## config.mk

```make
export PLATFORM = asap7
export DESIGN_NAME = iobus_turnaround_ctrl_flat
export DESIGN_NICKNAME = d
export VERILOG_FILES = /design/src/rtl/iobus_turnaround_ctrl_if.sv /design/src/rtl/iobus_turnaround_ctrl.sv /design/src/flat_wrapper.sv
export SDC_FILE = /design/constraint.sdc
export NUM_CORES = 1
export LEC_CHECK = 0
export ABC_AREA = 1
export BUFFER_PORTS_ARGS = -buffer_cell BUFx2_ASAP7_75t_R
export CORE_MARGIN = 1
export CORE_UTILIZATION = 45
export CORNER = BC
export DETAILED_ROUTE_END_ITERATION = 12
export GPL_TIMING_DRIVEN = 0
export PLACE_DENSITY_LB_ADDON = 0.2
export SYNTH_ARGS = -nofsm -noshare
export SYNTH_HDL_FRONTEND = slang
export SYNTH_SLANG_ARGS = --single-unit
```

## constraint.sdc

```tcl
# times in ps, capacitances in fF
create_clock -name clk -period 430 [get_ports clk]
set_input_delay 86 -clock clk [delete_from_list [all_inputs] [get_ports clk]]
set_output_delay 86 -clock clk [all_outputs]
set_load 2 [all_outputs]
```

## src/rtl/iobus_turnaround_ctrl_if.sv

```systemverilog
// rtl/iobus_turnaround_ctrl_if.sv - request/response and pad-side signals of the IO bus turnaround controller
//
// Requester side: wr_req/wr_data/wr_ack, rd_req/rd_data/rd_valid, busy.
// Pad side:       pad_o/pad_t/pad_i to the IOBUF ring, strobe_n/rnw to the external device.
// slave  = controller view, master = requester/pad view.
interface iobus_turnaround_ctrl_if #(
    parameter int WIDTH = 8
);
    logic             wr_req;
    logic [WIDTH-1:0] wr_data;
    logic             wr_ack;
    logic             rd_req;
    logic [WIDTH-1:0] rd_data;
    logic             rd_valid;
    logic             busy;
    logic [WIDTH-1:0] pad_o;
    logic             pad_t;
    logic [WIDTH-1:0] pad_i;
    logic             strobe_n;
    logic             rnw;

    modport slave (
        input  wr_req, wr_data, rd_req, pad_i,
        output wr_ack, rd_data, rd_valid, busy, pad_o, pad_t, strobe_n, rnw
    );

    modport master (
        output wr_req, wr_data, rd_req, pad_i,
        input  wr_ack, rd_data, rd_valid, busy, pad_o, pad_t, strobe_n, rnw
    );
endinterface

```

## src/rtl/iobus_turnaround_ctrl.sv

```systemverilog
// rtl/iobus_turnaround_ctrl.sv - sequences a shared tristate data bus between one writer and one reader
//
// Ports:
//   clk   - system clock, rising edge
//   reset - synchronous, active-high
//   bus   - iobus_turnaround_ctrl_if.slave (requests, responses, IOBUF and strobe/direction pins)
module iobus_turnaround_ctrl #(
    parameter int WIDTH      = 8,
    parameter int SETUP_CYC  = 1,
    parameter int STROBE_CYC = 2,
    parameter int TURN_CYC   = 2
) (
    input  logic                      clk,
    input  logic                      reset,
    iobus_turnaround_ctrl_if.slave    bus
);

    typedef enum logic [2:0] {
        S_IDLE,
        S_W_SETUP,
        S_W_STROBE,
        S_W_HOLD,
        S_R_STROBE,
        S_TURN
    } state_t;

    // Counter holds "cycles remaining after this one" so the exit test is cnt == 0.
    localparam logic [7:0] SETUP_LD  = 8'(SETUP_CYC - 1);
    localparam logic [7:0] STROBE_LD = 8'(STROBE_CYC - 1);
    localparam logic [7:0] TURN_LD   = 8'(TURN_CYC - 1);

    state_t           state, state_nxt;
    logic [7:0]       cnt, cnt_nxt;
    logic             last_rd, last_rd_nxt;   // 1 when the most recent grant was a read
    logic             accept_wr;
    logic             capture_rd;
    logic [WIDTH-1:0] pad_o_q;
    logic [WIDTH-1:0] rd_data_q;

    logic pad_t_c, strobe_n_c, rnw_c, wr_ack_c, rd_valid_c, busy_c;

    // State register plus the datapath registers it qualifies.
    always_ff @(posedge clk) begin
        if (reset) begin
            state     <= S_IDLE;
            cnt       <= 8'd0;
            last_rd   <= 1'b1;
            pad_o_q   <= '0;
            rd_data_q <= '0;
        end else begin
            state   <= state_nxt;
            cnt     <= cnt_nxt;
            last_rd <= last_rd_nxt;
            if (accept_wr) begin
                pad_o_q <= bus.wr_data;
            end
            if (capture_rd) begin
                rd_data_q <= bus.pad_i;
            end
        end
    end

    // Next-state logic; requests are only looked at in IDLE.
    always_comb begin
        state_nxt   = state;
        cnt_nxt     = cnt;
        last_rd_nxt = last_rd;
        accept_wr   = 1'b0;
        capture_rd  = 1'b0;
        case (state)
            S_IDLE: begin
                // With both requests pending, alternate against the last grant.
                if (bus.wr_req && (!bus.rd_req || last_rd)) begin
                    state_nxt   = S_W_SETUP;
                    cnt_nxt     = SETUP_LD;
                    accept_wr   = 1'b1;
                    last_rd_nxt = 1'b0;
                end else if (bus.rd_req) begin
                    state_nxt   = S_R_STROBE;
                    cnt_nxt     = STROBE_LD;
                    last_rd_nxt = 1'b1;
                end
            end
            S_W_SETUP: begin
                if (cnt == 8'd0) begin
                    state_nxt = S_W_STROBE;
                    cnt_nxt   = STROBE_LD;
                end else begin
                    cnt_nxt = cnt - 8'd1;
                end
            end
            S_W_STROBE: begin
                if (cnt == 8'd0) begin
                    state_nxt = S_W_HOLD;
                end else begin
                    cnt_nxt = cnt - 8'd1;
                end
            end
            S_W_HOLD: begin
                state_nxt = S_IDLE;
            end
            S_R_STROBE: begin
                if (cnt == 8'd0) begin
                    state_nxt  = S_TURN;
                    cnt_nxt    = TURN_LD;
                    capture_rd = 1'b1;
                end else begin
                    cnt_nxt = cnt - 8'd1;
                end
            end
            S_TURN: begin
                if (cnt == 8'd0) begin
                    state_nxt = S_IDLE;
                end else begin
                    cnt_nxt = cnt - 8'd1;
                end
            end
            default: begin
                state_nxt = S_IDLE;
            end
        endcase
    end

    // Moore outputs decoded from state; the bus is driven only during the write states.
    always_comb begin
        pad_t_c    = 1'b1;
        strobe_n_c = 1'b1;
        rnw_c      = 1'b1;
        wr_ack_c   = 1'b0;
        rd_valid_c = 1'b0;
        busy_c     = (state != S_IDLE);
        case (state)
            S_W_SETUP: begin
                pad_t_c = 1'b0;
                rnw_c   = 1'b0;
            end
            S_W_STROBE: begin
                pad_t_c    = 1'b0;
                rnw_c      = 1'b0;
                strobe_n_c = 1'b0;
            end
            S_W_HOLD: begin
                pad_t_c  = 1'b0;
                rnw_c    = 1'b0;
                wr_ack_c = 1'b1;
            end
            S_R_STROBE: begin
                strobe_n_c = 1'b0;
            end
            S_TURN: begin
                // Counter still equals its load value only in the first TURN cycle.
                rd_valid_c = (cnt == TURN_LD);
            end
            default: begin
            end
        endcase
    end

    assign bus.pad_t    = pad_t_c;
    assign bus.strobe_n = strobe_n_c;
    assign bus.rnw      = rnw_c;
    assign bus.wr_ack   = wr_ack_c;
    assign bus.rd_valid = rd_valid_c;
    assign bus.busy     = busy_c;
    assign bus.pad_o    = pad_o_q;
    assign bus.rd_data  = rd_data_q;

endmodule

```

## src/flat_wrapper.sv

```systemverilog
// flat-port wrapper written by rule: the top's interface ports become plain ports
module iobus_turnaround_ctrl_flat 
#(
    parameter int WIDTH      = 8,
    parameter int SETUP_CYC  = 1,
    parameter int STROBE_CYC = 2,
    parameter int TURN_CYC   = 2
)
  (clk, reset, bus_wr_req, bus_wr_data, bus_rd_req, bus_pad_i, bus_wr_ack, bus_rd_data, bus_rd_valid, bus_busy, bus_pad_o, bus_pad_t, bus_strobe_n, bus_rnw);
  iobus_turnaround_ctrl_if #(.WIDTH(WIDTH)) bus_i ();
  input  logic clk;
  input  logic reset;
  input wire logic [$bits(bus_i.wr_req)-1:0] bus_wr_req;
  input wire logic [$bits(bus_i.wr_data)-1:0] bus_wr_data;
  input wire logic [$bits(bus_i.rd_req)-1:0] bus_rd_req;
  input wire logic [$bits(bus_i.pad_i)-1:0] bus_pad_i;
  output wire logic [$bits(bus_i.wr_ack)-1:0] bus_wr_ack;
  output wire logic [$bits(bus_i.rd_data)-1:0] bus_rd_data;
  output wire logic [$bits(bus_i.rd_valid)-1:0] bus_rd_valid;
  output wire logic [$bits(bus_i.busy)-1:0] bus_busy;
  output wire logic [$bits(bus_i.pad_o)-1:0] bus_pad_o;
  output wire logic [$bits(bus_i.pad_t)-1:0] bus_pad_t;
  output wire logic [$bits(bus_i.strobe_n)-1:0] bus_strobe_n;
  output wire logic [$bits(bus_i.rnw)-1:0] bus_rnw;
  assign bus_i.wr_req = bus_wr_req;
  assign bus_i.wr_data = bus_wr_data;
  assign bus_i.rd_req = bus_rd_req;
  assign bus_i.pad_i = bus_pad_i;
  assign bus_wr_ack = bus_i.wr_ack;
  assign bus_rd_data = bus_i.rd_data;
  assign bus_rd_valid = bus_i.rd_valid;
  assign bus_busy = bus_i.busy;
  assign bus_pad_o = bus_i.pad_o;
  assign bus_pad_t = bus_i.pad_t;
  assign bus_strobe_n = bus_i.strobe_n;
  assign bus_rnw = bus_i.rnw;
  iobus_turnaround_ctrl #(.WIDTH(WIDTH), .SETUP_CYC(SETUP_CYC), .STROBE_CYC(STROBE_CYC), .TURN_CYC(TURN_CYC)) u_core (.clk(clk), .reset(reset), .bus(bus_i));
endmodule
```

* Word level (Yosys, flattened, before mapping)
Cells that the tools add are included.
Operators by class: add/sub/neg operators 1, equal/unequal tests 12, multiplexer cells 22, reduce and logical (&&, ||, !) cells 15
Operators by type and width (count):
- 8-bit 2-to-1 mux | 4
- 8-bit one-hot mux with 3 select lines | 1
- 3-bit 2-to-1 mux | 6
- 3-bit one-hot mux with 5 select lines | 1
- 1-bit 2-to-1 mux | 10
- 8-bit by 1-bit equality test with 1-bit output (second input constant) | 1
- 8-bit zero test | 1
- 2-bit by 1-bit inequality test with 1-bit output (second input constant) | 4
- 8-bit by 1-bit subtractor with 8-bit output (second input constant) | 1
- 3-bit by 2-bit equality test with 1-bit output (second input constant) | 2
- 3-bit equality test (second input constant) | 2
- 3-bit nonzero test | 2
- 2-bit OR reduction | 3
- 5-bit AND reduction | 1
- 3-bit by 1-bit equality test with 1-bit output (second input constant) | 1
- 3-bit zero test | 1
- 3-bit by 2-bit inequality test with 1-bit output (second input constant) | 1
- 3-bit AND reduction | 1
- 3-bit OR reduction | 1
- 2-bit inequality test (second input constant) | 1
- 2-bit AND reduction | 1
- 2-bit nonzero test | 1
- 1-bit logical AND | 1
- 1-bit zero test | 1
- 1-bit logical OR | 1
Storage, ports and cells: register bits 28, input port bits 20, output and inout port bits 22, word-level logic and storage cells 55

* Logic depth before layout (Yosys ltp)
Gate-level depths: netlist of the first run.
depth in word-level cells 5, gate-level depth with buffers 8, depth with buffers taken out 7

* Least setup slack after synthesis of the first run
OpenSTA, ideal clock, no wires.
path type register to output, from register u_core.state[0], to output port bus_rd_valid, arrival time 118.8 ps, required time 344.0 ps, setup slack 225.2 ps, stages on the path, launching flop included 6, buffers on the path 1, cell sequence DFFHQNx1 BUFx6f INVx2 NAND2x1 NOR2x1 AND5x1
Between the ends: word-level cells in the longest chain between the ends 2
RTL lines:
- start: declaration | RTL line iobus_turnaround_ctrl.sv:32 | state_t state, state_nxt;
- start signal: assignment | RTL line iobus_turnaround_ctrl.sv:51 | state <= state_nxt;
- 3-bit equality test | RTL line iobus_turnaround_ctrl.sv:132 | case (state)
- 1-bit 2-to-1 mux | RTL line iobus_turnaround_ctrl.sv:132
- end: declaration | RTL line flat_wrapper.sv:19 | output wire logic [$bits(bus_i.rd_valid)-1:0] bus_rd_valid;
Every way passes these cells.

* Worst setup path in the final report of the first run
Same ends and word-level chain as after synthesis.

==> impl_metrics.ini, run 1 <==
[yosys]
syn_inst = 196
synth_nets = 216
avgSynthCellArea_sq_um = 0.1227
yosysMostFrequentCell = INVx1
yosysWarnings = 1
synth_top_cells_by_count = INVx1, DFFHQNx1, NAND2x1
ys_seq_area_share_pct = 33.94
synth_comb_area_leader = simple AND/OR/NAND/NOR gates
ys_ff_latch = 28
synth-simple-area-share_pct = 25.94
synth_fa_ha_area_share_pct = 0
async_flop_share_pct = 0
ys.flop_type = DFFHQNx1
synth.area.top_cells = DFFHQNx1, AOI21x1, NAND2x1, INVx1, OAI21x1
synth-compound-area-share_pct = 22.42
synth_top_area_cell = DFFHQNx1
syn-cell-area_sq_um = 24.06
synthDistinctLibCells = 28
synth_xor_area_share_pct = 3.333
synth_top_area_share_pct = 33.94

[placement]
numPortBuffers = 40
hpwl_um = 307.4
place.gp.congestion = 0.4854

[global_routing]
grt.total_usage_pct = 5.595
first_global_vias = 1486
overflow = 0
grt_pass1_wl_um = 633
grt_max_degree = 17

[route]
routedWlPerCell_um = 1.291
drt_pass1_iterations = 3
viasPerCell = 5.401
drc = 0
drt_iter0_drc = 43
wl_um = 377
vias = 1577
ant_nets = 0

[final_layout]
seq_area_sq_um = 8.165
n_fill_cell = 283
area_growth_pct = 19.64
final_core_util_pct = 56.66
multi_input_area_sq_um = 12.44
n_antenna_cell = 0
layout-drive-gt1-share_pct = 35.42
fin_nets = 261

[floorplanning]
die_y_um = 9.311
die_area_sq_um = 86.69
coreArea_sq_um = 50.80
rows = 26
die_w_um = 9.311
ios = 42
start_util_pct = 47.36

[setup_path]
reg2reg_to = u_core.bus.rd_data[5]$_SDFFE_PP0P_
reg2reg_from = u_core.cnt[1]$_SDFFE_PP0P_
crit_required_ps = 344
worstPathCellList = BUFx6f, INVx2, NAND2x1, NOR2x1, AND5x1, BUFx2
r2r_slack_ps = 239
cp_max_fo = 7
cp.buffers_inverters = 3
slowest_stage = DFFHQNx1
start_kind = flip-flop
criticalPathCategory = flip-flop to primary output
worst_r2r_path_depth = 8
max_stage_delay_ps = 43
crit_cells = 6
cp-end-kind = primary output
cpLargestDelayFamily = simple AND/OR/NAND/NOR gates
cp.arrival_ps = 185

[clock_network]
htreeDepth = 1
tritoncts = done
clock_path_buffers = 2
cts_hold_buf = 0
cts_resized = 0
clkTransAtPathRegs_ps = 36
cts_setup_buffers = 0
cts-buffers-inserted = 3
cts_root_buf = BUFx2
cts.sinks = 28
clkLatencyLatePin_ps = 39

[sta]
slew_violations = 0
slew_headroom_pct = 78.27
finalCriticalPeriod_ps = 271.4
rsz0062_at_grt = false
tightest_slew_ps = 69.55
tns_ps = 0
post-route-period-util_pct = 63.12
fin_worst_skew_ps = 3.680
finalSetupViolations = 0
fmax_mhz = 3685
hold_violations = 0

[worst_hold_path]
hold_class = flip-flop to flip-flop
hp-start = u_core.bus.rd_data[5]$_SDFFE_PP0P_
worstHoldEndpoint = u_core.bus.rd_data[5]$_SDFFE_PP0P_
min_path_cells = 1

[power]
power_leakage_nw = 18.13
powerDensity_nw_per_um2 = 22870
peakVddDrop_v = 0.003688

[run_status]
outcome = completed

[job]
maxCapViolations = 0
-- flip-flops by register name, summed over array words and instances, names as in the netlist --
register and cells:
u_core.bus.pad_o 8, u_core.bus.rd_data 8, u_core.cnt 8, u_core.last_rd 1
u_core.state 3
-- stage by stage --
stage	hold WS, ps	area [sq um]	setup WS [ps]	total power, mW	std cells
after floorplan	35.09	24.06	225.2	0.5637	196
after global placement	35.84	28.49	205.6	0.6224	288
after detailed placement	36.09	28.49	206.3	0.6236	288
after CTS	37.56	28.78	157.4	0.6639	292
after global routing	38.46	28.78	151.7	0.6833	292
final	37.03	28.78	158.6	0.6581	292
-- layout make-up --
class	instances	share of cell area (%)
multi-input combinational	114	43.21
inverter	45	7.143
clock inverter	1	0.2533
timing repair buffer	40	10.13
sequential	28	28.37
clock buffer	3	0.7599
buffer	9	4.863
tap	52	5.268
-- kinds of logic after synthesis --
| logic type | after synthesis |
|---|---|
| buffers and inverters | 54 |
| AO/OA/AOI/OAI | 47 |
| flip-flops | 28 |
| XOR/XNOR | 5 |
| AND/OR/NAND/NOR | 62 |
-- metal layers --
layer,track usage [%],wire [um],up-vias,share of wire (%)
M7,0,0,-,0
M6,0,0,0,0
M5,2.056,18,0,4.8
M4,1.969,28,22,7.4
M3,10.24,160,57,42
M2,13.09,169,808,45
M1,-,-,690,-
-- cells in the final DEF, fill, tap and decap left out, drive strengths merged --
| cell type | Yosys | final |
|---|---|---|
| OA21 | 2 | 2 |
| AO21 | 2 | 2 |
| DFFHQN | 28 | 28 |
| NOR2 | 13 | 13 |
| OAI21 | 13 | 13 |
| AND5 | 1 | 1 |
| BUF | 9 | 52 |
| AOI21 | 22 | 22 |
| OA211 | 8 | 8 |
| NAND3 | 4 | 4 |
| AND3 | 6 | 6 |
| XOR2 | 4 | 4 |
| AND2 | 3 | 3 |
| NAND2 | 32 | 32 |
| OR2 | 2 | 2 |
| OR3 | 1 | 1 |
| XNOR2 | 1 | 1 |
| INV | 45 | 46 |
-- worst reg2reg max path: stages (launching register included) --
cell and delay (ps):
DFFHQNx1 55, NAND2x2 21, NOR2x2 19, NAND2x2 20, OR2x2 19, BUFx6f 15, BUFx12f 16, OAI21x1 10
AOI21x1 10
-- power by group --
part | switching (mW) | leakage (nW) | internal (mW) | total, mW
logic | 0.237 | 13.4 | 0.189 | 0.425
clock network | 0.0308 | 0.179 | 0.0111 | 0.0418
registers | 0.0282 | 4.54 | 0.163 | 0.191
total | 0.296 | 18.1 | 0.363 | 0.658
-- worst max path at each step --
| stage | end | from | slack [ps] |
|---|---|---|---|
| 4_1_cts | bus_rd_valid | u_core.state[0]$_SDFFE_PP0P_ | 157 |
| 6_report | bus_rd_valid | u_core.state[0]$_SDFFE_PP0P_ | 159 |
| 3_5_place_dp | bus_rd_valid | u_core.state[0]$_SDFFE_PP0P_ | 206 |
| 5_1_grt | bus_rd_valid | u_core.state[0]$_SDFFE_PP0P_ | 152 |
| 2_1_floorplan | bus_rd_valid | u_core.state[0]$_SDFFE_PP0P_ | 225 |
| 3_3_place_gp | bus_rd_valid | u_core.state[0]$_SDFFE_PP0P_ | 206 |
Note: power is estimated with default switching activity, not from simulation.
==> run 2: changes to the inputs <==
ABC_AREA = 0   (was 1)
clock period = 225 ps   (was 430 ps; I/O delays follow)
==> impl_metrics.ini, run 2 <==
[setup_path]
reg2reg_to = u_core.bus.rd_data[7]$_SDFFE_PP0P_
criticalPathCategory = flip-flop to primary output
worstPathCellList = AND3x1, AND4x1, AND5x1, BUFx3
max_stage_delay_ps = 51
cp-end-kind = primary output
slowest_stage = DFFHQNx1
endpoint = bus_rd_valid
cp_max_fo = 4
r2r_slack_ps = 35
crit_start = u_core.cnt[6]$_SDFFE_PP0P_
start_kind = flip-flop
crit_required_ps = 180
worst_r2r_path_depth = 6
reg2reg_from = u_core.cnt[0]$_SDFFE_PP0P_
cp.arrival_ps = 179

[route]
wl_m2_um = 182
drt_iter0_drc = 6
vias = 1705
wl_m4_um = 38
ant_nets = 0
routedWlPerCell_um = 1.493
drc = 0
wl_um = 409
top_layer = M5
viasPerCell = 6.223
drt_pass1_iterations = 2
wl_m3_um = 175

[yosys]
synth.area.top_cells = DFFHQNx1, OA211x2, INVx1, OR3x1, OA21x2
synth_xor_area_share_pct = 1.447
syn_inst = 177
async_flop_share_pct = 0
ys_seq_area_share_pct = 36.84
yosysWarnings = 1
synth_comb_area_leader = compound AO/OA/AOI/OAI gates
synth_nets = 197
syn-cell-area_sq_um = 22.16
ys.flop_type = DFFHQNx1
synth-simple-area-share_pct = 23.68
synth_top_area_share_pct = 36.84
synth_top_cells_by_count = DFFHQNx1, INVx1, OA211x2
avgSynthCellArea_sq_um = 0.1252
synth_fa_ha_area_share_pct = 0
synth-compound-area-share_pct = 25.86
synth_top_area_cell = DFFHQNx1
ys_ff_latch = 28
synthDistinctLibCells = 28

[clock_network]
tritoncts = done
htreeDepth = 1
cts_root_buf = BUFx2
clkLatencyLatePin_ps = 39
clock_path_buffers = 2
cts_hold_buf = 0
clkTransAtPathRegs_ps = 36
cts-buffers-inserted = 3
cts.sinks = 28

[placement]
place.gp.congestion = 0.5062
hpwl_um = 302.3
numPortBuffers = 40
dp_cells = 267

[final_layout]
layout-drive-gt1-share_pct = 50.00
fin_nets = 245
multi_input_area_sq_um = 11.30
area_growth_pct = 22.56
n_antenna_cell = 0
final_cell_mix = BUFx2, INVx1, DFFHQNx1, OA211x2, OR3x1
seq_area_sq_um = 8.179
stdcell_count = 274
mostFrequentLayoutCell = BUFx2
n_fill_cell = 283
final_core_util_pct = 57.77

[global_routing]
grt.total_usage_pct = 6.445
overflow = 0
first_global_vias = 1544
grt_max_degree = 16
grt_pass1_wl_um = 671

[floorplanning]
rows = 25
die_area_sq_um = 81.31
die_w_um = 9.017
coreArea_sq_um = 47.02
start_util_pct = 47.13
ios = 42
die_y_um = 9.017

[sta]
slew_headroom_pct = 82.83
finalCriticalPeriod_ps = 224.0
fin_worst_skew_ps = 4.629
slew_violations = 0
hold_violations = 0
rsz0062_at_grt = true
fmax_mhz = 4464
tns_ps = 0
tightest_slew_ps = 54.95
post-route-period-util_pct = 99.57
finalSetupViolations = 0

[worst_hold_path]
min_path_cells = 2
hold_class = primary input to flip-flop

[power]
power_leakage_nw = 17.81
p_total_mw = 1.181
peakVddDrop_v = 0.007376
powerDensity_nw_per_um2 = 43490

[job]
maxCapViolations = 0

[run_status]
outcome = completed
## run 2: final cells by class
cell class	count	area share [%]
multi-input cells	107	41.60
flip-flops and latches	28	30.11
repair buffers	43	11.76
plain buffers	14	5.421
well taps	50	5.368
inverters	28	4.509
clock buffers	4	1.235
## run 2: kinds of logic after synthesis
logic type	after synthesis
flops	28
xor+xnor	2
buf+inv	42
compound gates	47
simple gates	58
## run 2: how the worst min path moves through the flow
stage / from / end / slack, ps
finish: reset / u_core.cnt[0]$_SDFFE_PP0P_ / 18
CTS: reset / u_core.cnt[0]$_SDFFE_PP0P_ / 18
floorplan: reset / u_core.cnt[0]$_SDFFE_PP0P_ / 42
global route: reset / u_core.cnt[0]$_SDFFE_PP0P_ / 17
global placement: u_core.cnt[7]$_SDFFE_PP0P_ / u_core.cnt[7]$_SDFFE_PP0P_ / 47
detailed placement: u_core.cnt[7]$_SDFFE_PP0P_ / u_core.cnt[7]$_SDFFE_PP0P_ / 47
## run 2: what timing repair did
action | 4_1_cts | 5_1_grt
endpoints found under the setup margin | 1 | 1
resized for setup | 2 | 0
pin swaps | 2 | 1
setup buffers | 2 | 1
## run 2: routing by layer
metal  vias up  GRT usage [%]
M1         698              -
M3          86          11.68
M4          23          2.344
M2         898          15.74
M5           0          1.745
M7           -              0
M6           0              0
## run 2: critical path: cells and delay by family, from the launching register on
kind                   cells  cell delay, ps
flip-flops                 1              51
buffers and inverters      1              15
AND/OR/NAND/NOR            3              73
## run 2: metrics by stage
step / worst slack, ps / hold WS (ps) / cell area (sq um)
detailed placement: 33.30 / 46.62 / 26.54
global placement: 31.58 / 47.21 / 26.54
finish: 0.9631 / 18.44 / 27.16
CTS: -1.212 / 18.21 / 27.08
global route: -2.895 / 17.35 / 27.16
floorplan: 45.09 / 41.68 / 22.16
## run 2: power breakdown
group          internal, mW  switching [mW]
clock network        0.0290          0.0577
registers             0.306          0.0335
logic                 0.380           0.376
